==> src/rtl/fault_event_logger.sv <==
// Fault event logger: edge-detects ECC/ALU fault flags, queues {mask, ts, result} entries
// in a show-ahead FIFO and keeps saturating counters. Optional irq output: FAULT_LOG_IRQ_EN.
module fault_event_logger #(
    parameter int DEPTH      = 8,
    parameter int TS_W       = 16,
    parameter int CNT_W      = 8,
    parameter int IRQ_THRESH = 4
) (
    input  logic                   clk,
    input  logic                   rst,
    input  logic                   s_err_imem,
    input  logic                   d_err_imem,
    input  logic                   s_err_dmem,
    input  logic                   d_err_dmem,
    input  logic                   alu_fault_in,
    input  logic [31:0]            resultw_in,
    input  logic                   clr_cnt,
    input  logic                   log_ready,
    output logic                   log_valid,
    output logic [5+TS_W+32-1:0]   log_data,
    output logic [CNT_W-1:0]       sec_cnt,
    output logic [CNT_W-1:0]       ded_cnt,
    output logic [CNT_W-1:0]       alu_cnt,
    output logic                   overflow,
`ifdef FAULT_LOG_IRQ_EN
    output logic                   irq,
`endif
    output logic                   fatal
);

    localparam int AW      = $clog2(DEPTH);
    localparam int ENTRY_W = 5 + TS_W + 32;

    logic [ENTRY_W-1:0] mem [DEPTH];
    logic [4:0]         flags, prev, rise;
    logic [TS_W-1:0]    ts;
    logic [AW:0]        wr_ptr, rd_ptr, wr_ptr_nxt, rd_ptr_nxt;
    logic               empty, full, push_req, pop, do_push, drop, severe;
    logic [1:0]         sec_inc, ded_inc, alu_inc;
    logic [CNT_W-1:0]   sec_nxt, ded_nxt, alu_nxt;
    logic               overflow_nxt, fatal_nxt;

    function automatic logic [CNT_W-1:0] sat_add(input logic [CNT_W-1:0] a, input logic [1:0] b);
        logic [CNT_W:0] sum;
        sum = {1'b0, a} + (CNT_W+1)'(b);
        return sum[CNT_W] ? {CNT_W{1'b1}} : sum[CNT_W-1:0];
    endfunction

    assign flags    = {alu_fault_in, d_err_dmem, s_err_dmem, d_err_imem, s_err_imem};
    assign rise     = flags & ~prev;
    assign push_req = |rise;
    assign severe   = rise[1] | rise[3] | rise[4];

    // Full/empty from the extra wrap bit of each pointer.
    assign empty    = (wr_ptr == rd_ptr);
    assign full     = (wr_ptr[AW] != rd_ptr[AW]) && (wr_ptr[AW-1:0] == rd_ptr[AW-1:0]);
    assign pop      = ~empty & log_ready;
    assign do_push  = push_req & (~full | pop);
    assign drop     = push_req & full & ~pop;

    assign log_valid = ~empty;
    assign log_data  = log_valid ? mem[rd_ptr[AW-1:0]] : '0;

    always_comb begin
        sec_inc      = {1'b0, rise[0]} + {1'b0, rise[2]};
        ded_inc      = {1'b0, rise[1]} + {1'b0, rise[3]};
        alu_inc      = {1'b0, rise[4]};
        // Clear takes effect first so a same-cycle event is counted on top of zero.
        sec_nxt      = sat_add(clr_cnt ? '0 : sec_cnt, sec_inc);
        ded_nxt      = sat_add(clr_cnt ? '0 : ded_cnt, ded_inc);
        alu_nxt      = sat_add(clr_cnt ? '0 : alu_cnt, alu_inc);
        overflow_nxt = (overflow & ~clr_cnt) | drop;
        fatal_nxt    = (fatal & ~clr_cnt) | severe;
        wr_ptr_nxt   = wr_ptr + (AW+1)'(do_push);
        rd_ptr_nxt   = rd_ptr + (AW+1)'(pop);
    end

    always_ff @(posedge clk) begin
        if (do_push) mem[wr_ptr[AW-1:0]] <= {rise, ts, resultw_in};
    end

    always_ff @(posedge clk or negedge rst) begin
        if (!rst) begin
            prev     <= '0;
            ts       <= '0;
            wr_ptr   <= '0;
            rd_ptr   <= '0;
            sec_cnt  <= '0;
            ded_cnt  <= '0;
            alu_cnt  <= '0;
            overflow <= 1'b0;
            fatal    <= 1'b0;
        end else begin
            prev     <= flags;
            ts       <= ts + 1'b1;
            wr_ptr   <= wr_ptr_nxt;
            rd_ptr   <= rd_ptr_nxt;
            sec_cnt  <= sec_nxt;
            ded_cnt  <= ded_nxt;
            alu_cnt  <= alu_nxt;
            overflow <= overflow_nxt;
            fatal    <= fatal_nxt;
        end
    end

`ifdef FAULT_LOG_IRQ_EN
    localparam logic [AW:0] IRQ_LVL = IRQ_THRESH[AW:0];
    logic [AW:0] occ_nxt;
    assign occ_nxt = wr_ptr_nxt - rd_ptr_nxt;

    // Registered from next-state values so irq tracks the occupancy seen on the outputs.
    always_ff @(posedge clk or negedge rst) begin
        if (!rst) irq <= 1'b0;
        else      irq <= (occ_nxt >= IRQ_LVL) | fatal_nxt;
    end
`endif

endmodule
==> config.mk <==
export PLATFORM = ihp-sg13g2
export DESIGN_NAME = fault_event_logger
export DESIGN_NICKNAME = d
export VERILOG_FILES = /design/src/rtl/fault_event_logger.sv
export SDC_FILE = /design/constraint.sdc
export NUM_CORES = 1
export LEC_CHECK = 0
export ABC_AREA = 0
export CORE_MARGIN = 25
export CORE_UTILIZATION = 60
export DETAILED_ROUTE_END_ITERATION = 10
export DONT_BUFFER_PORTS = 1
export PLACE_DENSITY = 0.76
export REMOVE_ABC_BUFFERS = 1
export SYNTH_ARGS = -nofsm -noshare
export SYNTH_HDL_FRONTEND = slang
export SYNTH_SLANG_ARGS = --single-unit
==> constraint.sdc <==
create_clock -name clk -period 1.95 [get_ports clk]
set_input_delay 0.39 -clock clk [delete_from_list [all_inputs] [get_ports clk]]
set_output_delay 0.39 -clock clk [all_outputs]
set_load 0.01 [all_outputs]
==> metrics.yaml, run 1 <==
clock-sinks: 479
tapCellCount: 0
yosys-top-cells-area: "dfrbpq_1 57%, mux2_1 19%, mux4_1 9.8%"
vias: 12300
die_w_um: 312
design_area_sq_um: 47500
max_slew_margin: 0.851
drive_above_1_share: 0.118
place_hpwl_um: 47800
drc: 0
cp_cell_sequence: "buf_8 > buf_4 > buf_4 > mux4_1 > nor2b_1 > a21oi_2 > nor2_2"
synth_common_cells: "479 x dfrbpq_1, 426 x mux2_1, 106 x mux4_1, 94 x buf_1, 68 x nor2_1"
drt-pass1-iter-count: 5
core_area_sq_um: 67100
diodes: 0
htreeDepth: 4
yosysWarnings: 1
skew_ps: 9.20
p_leak_nw: 1630
outcome: "complete, but fails checks"
period_share: 0.953
clock_path_buffers: 3
seqPwrFrac: 0.493
numPortBuffers: 0
worst_slack_ps: 91.5
synth_area_sq_um: 41100
routed_wl_um: 65900
die-height_um: 312
startpoint_type: "flop"
groute.usage.overall: 0.0888
cp.required_ps: 1560
die-area_sq_um: 97100
nets: 2081
drt_iter0_drc: 525
power_density_nw_per_um2: 839
end_kind: "output pin"
path_clk_slew_ps: 20
start_util: 0.612
vias_per_cell: 6.00
rsz0062_at_grt: "yes"
final_util: 0.708
yosysMostFrequentCell: "dfrbpq_1"
grt_overflow_total: 0
clk_latency_ps: 410
worst_pin_slew_ps: 373
drv_fanout: 1
ys_types: 32
post-route-min-period_ps: 1860
rows: 68
clock_power_share: 0.224
switchingPower_mw: 8.68
synth_seq_area_share: 0.571
internal_power_mw: 31.2
wl_per_cell_um: 32.3
antenna_found_initial: 0
slew_viol_final: 0
syn_area_per_cell_sq_um: 26.9
setup_tns_ps: 0
slowest_delay_ps: 250
critPathKind: "reg2out"
numCtsBuffers: 77
nFillCells: 2607
sw_frac_of_total: 0.218
syn_to_final_growth_pct: 15.6
vdd.ir_drop.worst_v: 0.00785
crit_slowest_cell: "dfrbpq_2"
crit_path_max_fanout: 8
gp_congestion: 0.509
hold_path.class: "in2reg"
pwr-share-comb: 0.283
cts.root.buffer_cell: "buf_8"
synth_top_cell_by_area: "dfrbpq_1"
grt_pass1_vias: 13900
antenna_left: 0
setup_viol: 0
ys_ff_latch: 479
grt_pass1_wl_um: 102000
drv_cap: 0
cpMostUsedCell: "buf_4"
io_pins: 121
violations: "fanout limit"
cts_tree: "built"
synthFlopType: "dfrbpq_1"
grt_max_degree: 56
yosysTopAreaCellShare: 0.571
dp_slack_ps: 49.0
arrival_ps: 1470
fmax_ghz: 0.538
dpl-instance-area_sq_um: 43100
synthCells: 1529
final_hold_viol_count: 0
-- state kept, by name (all words and copies together) (netlist names) --
| register | count |
|---|---|
| wr_ptr | 4 |
| sec_cnt | 8 |
| rd_ptr | 4 |
| ts | 16 |
| prev | 5 |
| overflow | 1 |
| mem | 424 |
| alu_cnt | 8 |
| ded_cnt | 8 |
| fatal | 1 |
-- per-layer routing --
metal	track usage	routed length (um)	up-vias
Metal5	0	0	-
Metal4	0.000218	415	0
Metal3	0.148	30300	90
Metal2	0.213	35200	5622
Metal1	-	-	6544
-- through the flow --
step | cells | total power [mW] | hold WS (ps)
4_1_cts | 2043 | 39.7 | 20.8
3_5_place_dp | 1955 | 30.4 | 271
3_3_place_gp | 1955 | 30.1 | 270
2_1_floorplan | 1781 | 29.0 | 266
5_1_grt | 2043 | 41.5 | 11.0
6_report | 2043 | 39.8 | 51.6
-- worst max-delay path, delay by kind of cell (launching register included) --
family,cells,cell delay (ps)
AND/OR/NAND/NOR,2,220
AO/OA/AOI/OAI,1,50
buffers and inverters,3,400
flip-flops,1,250
multiplexers,1,130
-- worst paths after layout --
| kind | slack (ps) | to | from | depth (start not counted) |
|---|---|---|---|---|
| max reg2reg | 130 | mem[6][44] | rd_ptr[2] | 9 |
| min reg2reg | 280 | ts[15] | ts[15] | 1 |
| max | 90 | log_data[30] | rd_ptr[2] | 7 |
| max in group asynchronous | 1820 | rd_ptr[2] | rst | 0 |
| min | 50 | alu_cnt[7] | clr_cnt | 1 |
| min in group asynchronous | 90 | alu_cnt[4] | rst | 0 |
-- cell usage in the layout, fill, tap and decap left out, drive strengths merged, types with 10 or more instances in the layout --
cell type  Yosys  layout
dfrbpq       479     479
inv           16      17
nand2         21      21
tiehi          1     424
xor2          15      15
a21oi         67      67
mux4         106     106
buf          171     256
nor2b         65      65
nor2          68      68
mux2         426     426
xnor2         26      26
nand4         12      12
nand3         15      15
nor3          10      10
o21ai         16      16
-- power by group through the flow --
| stage | combinational [mW] | clock, mW | sequential, mW |
|---|---|---|---|
| 6_report | 11.3 | 8.93 | 19.6 |
| 5_1_grt | 12.2 | 9.36 | 19.9 |
| 4_1_cts | 11.0 | 9.00 | 19.7 |
| 3_5_place_dp | 10.7 | 0 | 19.8 |
| 3_3_place_gp | 10.5 | 0 | 19.6 |
| 2_1_floorplan | 9.27 | 0 | 19.7 |
-- timing repair --
item | in CTS | in global routing
pin swaps | 1 | 2
cloned | 0 | 0
setup buffers | 1 | 0
hold buffers | 5 | 0
endpoints found under the hold margin | 5 | 0
endpoints found under the setup margin | 52 | 56
gates resized for setup | 68 | 64
-- cells by family (layout without fill, tap and decap cells) --
group / after synthesis / count (layout) / synth area share
buffers and inverters: 187 / 278 / 0.0643
XOR/XNOR: 41 / 41 / 0.0145
multiplexers: 532 / 532 / 0.286
AND/OR/NAND/NOR: 202 / 202 / 0.0437
flip-flops: 479 / 479 / 0.571
AO/OA/AOI/OAI: 87 / 87 / 0.0197
other: 1 / 424 / 0.000177
-- final cells by class --
cell class | instances | area, sq um | area share
Sequential cell | 479 | 23500 | 0.494
Timing Repair Buffer | 180 | 2050 | 0.0431
Clock buffer | 81 | 3650 | 0.0769
Clock inverter | 1 | 5.44 | 0.000115
Tie cell | 424 | 3080 | 0.0648
Multi-Input combinational cell | 862 | 15200 | 0.319
Inverter | 16 | 88.9 | 0.00187
Power figures use the tool's default switching activity.
==> run 2: changes to the inputs <==
Settings changed: REMOVE_ABC_BUFFERS 1 to default.
==> metrics.yaml, run 2 (same netlist as run 1, synthesis figures left out) <==
slowest_delay_ps: 200  # was 250 ps
vias: 12300  # about the same
cp_cell_sequence: "buf_16 > xor2_1 > nor3_2 > and2_2 > buf_1 > buf_2 > nor2_1"  # was buf_8 > buf_4 > buf_4 > mux4_1 > nor2b_1 > a21oi_2 > nor2_2
drt_iter0_drc: 494  # was 525
layout_common_cells: "476 x dfrbpq_1, 426 x mux2_1, 424 x tiehi, 106 x mux4_1, 87 x buf_1"  # was 475 x dfrbpq_1, 426 x mux2_1, 424 x tiehi, 106 x mux4_1, 85 x buf_16
grt_max_degree: 56  # unchanged
final_common_cell: "dfrbpq_1"  # unchanged
period_share: 0.949  # was 0.953
diodes: 0  # unchanged
vias_per_cell: 5.99  # was 6.00
final_util: 0.709  # was 0.708
crit_slowest_cell: "dfrbpq_2"  # unchanged
fmax_ghz: 0.540  # was 0.538 GHz
start_util: 0.612  # unchanged
grt_overflow_total: 0  # unchanged
totalPowerFinal_mw: 39.8  # about the same
clock_path_buffers: 3  # unchanged
setup_tns_ps: 0  # unchanged
cp-endpoint: "log_data[52]"  # was log_data[30]
die-height_um: 312  # unchanged
clock-sinks: 479  # unchanged
startpoint_type: "flop"  # unchanged
drive_above_1_share: 0.114  # was 0.118
cts.root.buffer_cell: "buf_8"  # unchanged
rows: 68  # unchanged
die_w_um: 312  # unchanged
setup_viol: 0  # unchanged
path_clk_slew_ps: 20  # about the same
vdd.ir_drop.worst_v: 0.0145  # was 0.00785 V
drt-pass1-iter-count: 4  # was 5
reg2reg_slack_ps: 170  # was 130 ps
worst_pin_slew_ps: 316  # was 373 ps
place_hpwl_um: 49200  # was 47,800 um
core_area_sq_um: 67100  # unchanged
numCtsBuffers: 77  # unchanged
tapCellCount: 0  # unchanged
regToRegEndpoint: "mem[0][13]"  # was mem[6][44]
drv_fanout: 1  # unchanged
wl_per_cell_um: 32.6  # was 32.3 um
cp.required_ps: 1560  # about the same
arrival_ps: 1460  # was 1470 ps
largest_reg_flops: 424  # unchanged
htreeDepth: 4  # unchanged
cts_tree: "built"  # unchanged
drv_cap: 0  # unchanged
p_leak_nw: 1630  # about the same
ff2ff_path_depth: 11  # was 9
routed_wl_um: 67100  # was 65,900 um
syn_to_final_growth_pct: 15.8  # was 15.6%
clk_latency_ps: 400  # was 410 ps
numPortBuffers: 0  # unchanged
critPathKind: "reg2out"  # unchanged
r2r-start: "rd_ptr[1]"  # was rd_ptr[2]
hold_path.class: "in2reg"  # unchanged
critPathLaunch: "rd_ptr[1]"  # was rd_ptr[2]
rsz0062_at_grt: "yes"  # unchanged
end_kind: "output pin"  # unchanged
antenna_left: 0  # unchanged
metal2_length_um: 36800  # was 35,200 um
outcome: "complete, but fails checks"  # unchanged
grt_pass1_vias: 13700  # was 13,900
metal4_length_um: 700  # was 415 um
max_slew_margin: 0.874  # was 0.851
io_pins: 121  # unchanged
groute.usage.overall: 0.0895  # was 0.0888
final_hold_viol_count: 0  # unchanged
power_density_nw_per_um2: 837  # was 839 nW/um^2
violations: "fanout limit"  # unchanged
die-area_sq_um: 97100  # unchanged
skew_ps: 7.17  # was 9.20 ps
drc: 0  # unchanged
post-route-min-period_ps: 1850  # was 1860 ps
nets: 2096  # was 2,081
antenna_found_initial: 0  # unchanged
gp_congestion: 0.495  # was 0.509
wl_metal3_um: 29600  # was 30,300 um
slew_viol_final: 0  # unchanged
crit_path_max_fanout: 8  # unchanged
grt_pass1_wl_um: 103000  # was 102,000 um
[run 2: cell type report]
class                      instances  area (sq um)
clock buffer                      81          3650
clock inverter                     1          5.44
fill                            2629         19600
inverter                          16          90.7
multi-input combinational        862         15100
sequential                       479         23500
tie                              424          3080
timing repair buffer             195          2160
[run 2: power by group]
group          internal (mW)  switching (mW)  total (mW)
sequential              18.3            1.34        19.7
combinational           6.84            4.38        11.2
clock                   6.00            2.91        8.91
[run 2: routing by layer]
layer | global-route usage | vias up | part of all wire
Metal4 | 0.000697 | 2 | 0.010
Metal2 | 0.220 | 5657 | 0.55
Metal1 | - | 6576 | -
Metal5 | 0 | - | 0.00022
Metal3 | 0.145 | 95 | 0.44
[run 2: repair_timing]
item / in CTS / in global routing
setup endpoints to repair: 54 / 62
pin swaps: 1 / 3
setup buffers: 2 / 4
hold buffers: 5 / 0
hold endpoints to repair: 5 / 0
resized for setup: 65 / 62
[run 2: worst min-delay path by stage]
stage	cells after the start	endpoint	from
floorplan	1	rd_ptr[3]	rd_ptr[3]
global placement	1	rd_ptr[3]	rd_ptr[3]
detailed placement	1	ts[13]	ts[13]
CTS	1	alu_cnt[7]	clr_cnt
global route	1	alu_cnt[7]	clr_cnt
finish	1	alu_cnt[7]	clr_cnt
[run 2: through the flow]
| step | setup WS (ps) | area (sq um) | cells | hold slack, ps |
|---|---|---|---|---|
| after floorplan | 481 | 44100 | 1952 | 266 |
| after global placement | 79.1 | 43200 | 1965 | 278 |
| after detailed placement | 63.6 | 43200 | 1965 | 279 |
| after CTS | 0.547 | 47200 | 2054 | 20.9 |
| after global routing | -19.2 | 47600 | 2058 | 14.6 |
| final | 99.2 | 47600 | 2058 | 52.8 |
[run 2: critical path: cells and delay by family, from the launching register on]
family | cells | cell delay, ps
simple gates | 3 | 430
flops | 1 | 200
xor+xnor | 1 | 100
buf+inv | 3 | 330
==> run 3: changes to the inputs <==
Settings changed: PLACE_DENSITY 0.76 to 0.82.
==> metrics.yaml, run 3 (same netlist as run 1, synthesis figures left out) <==
rsz0062_at_grt: "yes"  # unchanged
sw_frac_of_total: 0.220  # was 0.217
clock_path_buffers: 3  # unchanged
dp.cells: 1953  # was 1,965
worst_slack_ps: 85.8  # was 99.2 ps
tapCellCount: 0  # unchanged
start_util: 0.612  # unchanged
slowest_delay_ps: 240  # was 200 ps
drc: 0  # unchanged
grt_max_degree: 56  # unchanged
die-area_sq_um: 97100  # unchanged
dp_slack_ps: 74.7  # was 63.6 ps
diodes: 0  # unchanged
antenna_found_initial: 0  # unchanged
grt_overflow_total: 0  # unchanged
post-route-min-period_ps: 1860  # was 1850 ps
vias_per_cell: 6.16  # was 5.99
syn_to_final_growth_pct: 15.2  # was 15.8%
end_kind: "output pin"  # unchanged
outcome: "complete, but fails checks"  # unchanged
place_hpwl_um: 49600  # was 49,200 um
clock_power_share: 0.224  # about the same
drv_cap: 0  # unchanged
final_util: 0.705  # was 0.709
cp_cell_sequence: "buf_8 > buf_4 > buf_8 > mux4_1 > nor2b_1 > a21oi_1 > nor2_2"  # was buf_16 > xor2_1 > nor3_2 > and2_2 > buf_1 > buf_2 > nor2_1
htreeDepth: 4  # unchanged
cts_tree: "built"  # unchanged
seqPwrFrac: 0.495  # was 0.494
design_area_sq_um: 47300  # was 47,600 sq um
largest_reg_flops: 424  # unchanged
fmax_ghz: 0.536  # was 0.540 GHz
drt-pass1-iter-count: 4  # unchanged
grt_pass1_vias: 13900  # was 13,700
reg2reg_slack_ps: 130  # was 170 ps
switchingPower_mw: 8.75  # was 8.63 mW
whs_ps: 49.9  # was 52.8 ps
cpMostUsedCell: "buf_8"
setup_viol: 0  # unchanged
gp_congestion: 0.500  # was 0.495
groute.usage.overall: 0.0908  # was 0.0895
ff2ff_path_depth: 10  # was 11
final_cells: 2047  # was 2,058
holdPathStages: 1  # unchanged
p_leak_nw: 1640  # was 1630 nW
startpoint_type: "flop"  # unchanged
regToRegEndpoint: "mem[3][5]"  # was mem[0][13]
pwr-share-comb: 0.281  # was 0.282
period_share: 0.956  # was 0.949
skew_ps: 8.14  # was 7.17 ps
internal_power_mw: 31.0  # was 31.2 mW
wl_per_cell_um: 33.5  # was 32.6 um
vias: 12600  # was 12,300
final_common_cell: "dfrbpq_1"  # unchanged
routed_wl_um: 68500  # was 67,100 um
numCtsBuffers: 77  # unchanged
cp-endpoint: "log_data[30]"  # was log_data[52]
critPathLaunch: "rd_ptr[1]"  # unchanged
cp.required_ps: 1560  # about the same
violations: "fanout limit"  # unchanged
arrival_ps: 1470  # was 1460 ps
path_clk_slew_ps: 20  # about the same
numPortBuffers: 0  # unchanged
drive_above_1_share: 0.112  # was 0.114
clock-sinks: 479  # unchanged
crit_path_max_fanout: 8  # unchanged
setup_tns_ps: 0  # unchanged
totalPowerFinal_mw: 39.8  # about the same
die_w_um: 312  # unchanged
nets: 2085  # was 2,096
drv_fanout: 1  # unchanged
vdd.ir_drop.worst_v: 0.0147  # was 0.0145 V
drt_iter0_drc: 466  # was 494
grt_pass1_wl_um: 105000  # was 103,000 um
slew_viol_final: 0  # unchanged
layout_common_cells: "474 x dfrbpq_1, 426 x mux2_1, 424 x tiehi, 106 x mux4_1, 80 x buf_16"  # was 476 x dfrbpq_1, 426 x mux2_1, 424 x tiehi, 106 x mux4_1, 87 x buf_1
io_pins: 121  # unchanged
dpl-instance-area_sq_um: 43000  # was 43,200 sq um
die-height_um: 312  # unchanged
max_slew_margin: 0.866  # was 0.874
antenna_left: 0  # unchanged
metal4_length_um: 665  # was 700 um
worst_pin_slew_ps: 335  # was 316 ps
power_density_nw_per_um2: 841  # was 837 nW/um^2
final_hold_viol_count: 0  # unchanged
critPathKind: "reg2out"  # unchanged
crit_slowest_cell: "dfrbpq_2"  # unchanged
rows: 68  # unchanged
metal2_length_um: 38600  # was 36,800 um
core_area_sq_um: 67100  # unchanged
cts.root.buffer_cell: "buf_8"  # unchanged
wl_metal3_um: 29200  # was 29,600 um
clk_latency_ps: 400  # about the same
hold_path.class: "in2reg"  # unchanged
r2r-start: "rd_ptr[1]"  # unchanged
[run 3: cell types whose count changed in the layout (fill, tap and decap cells not counted), moves of 2 or more]
cell      change
buf_1         -8
buf_2         +4
dfrbpq_2      +2
dfrbpq_1      -2
buf_8         -7
nor2_1        +4
nor2_2        -4
[run 3: cell type report]
type,instances,area [sq um]
clock buffer,81,3650
clock inverter,1,5.44
fill,2584,19800
inverter,16,90.7
multi-input combinational,862,15100
sequential,479,23500
tie,424,3080
timing repair buffer,184,1940
[run 3: how the worst min path moves through the flow]
stage,start,slack [ps],end
final,clr_cnt,50,alu_cnt[7]
after global routing,clr_cnt,10,alu_cnt[7]
after CTS,clr_cnt,30,alu_cnt[7]
after detailed placement,wr_ptr[3],290,wr_ptr[3]
after floorplan,rd_ptr[3],270,rd_ptr[3]
after global placement,ts[13],280,ts[13]
[run 3: timing repair]
action                     4_1_cts  5_1_grt
setup endpoints to repair       54       50
gates resized for setup         70       50
pin swaps                        0        2
setup buffers                    2        6
hold endpoints to repair         5        0
hold buffers                     5        0
[run 3: layer usage]
metal	GRT usage	vias up	share of wire
Metal1	-	6561	-
Metal2	0.229	5902	0.56
Metal3	0.142	144	0.43
Metal4	0.000958	3	0.0097
Metal5	0	-	0.00018
[run 3: critical path, delay by kind of cell (launching register included)]
kind                   cells  cell delay, ps
buffers and inverters      3             360
AO/OA/AOI/OAI              1             100
AND/OR/NAND/NOR            2             150
flip-flops                 1             240
multiplexers               1             240
[run 3: power by group through the flow]
stage	Sequential, mW	Combinational [mW]	Clock [mW]
detailed placement	19.8	10.6	0
global placement	19.7	10.5	0
floorplan	19.2	9.48	0
global route	20.0	12.0	9.33
finish	19.7	11.2	8.92
CTS	19.7	11.0	8.96
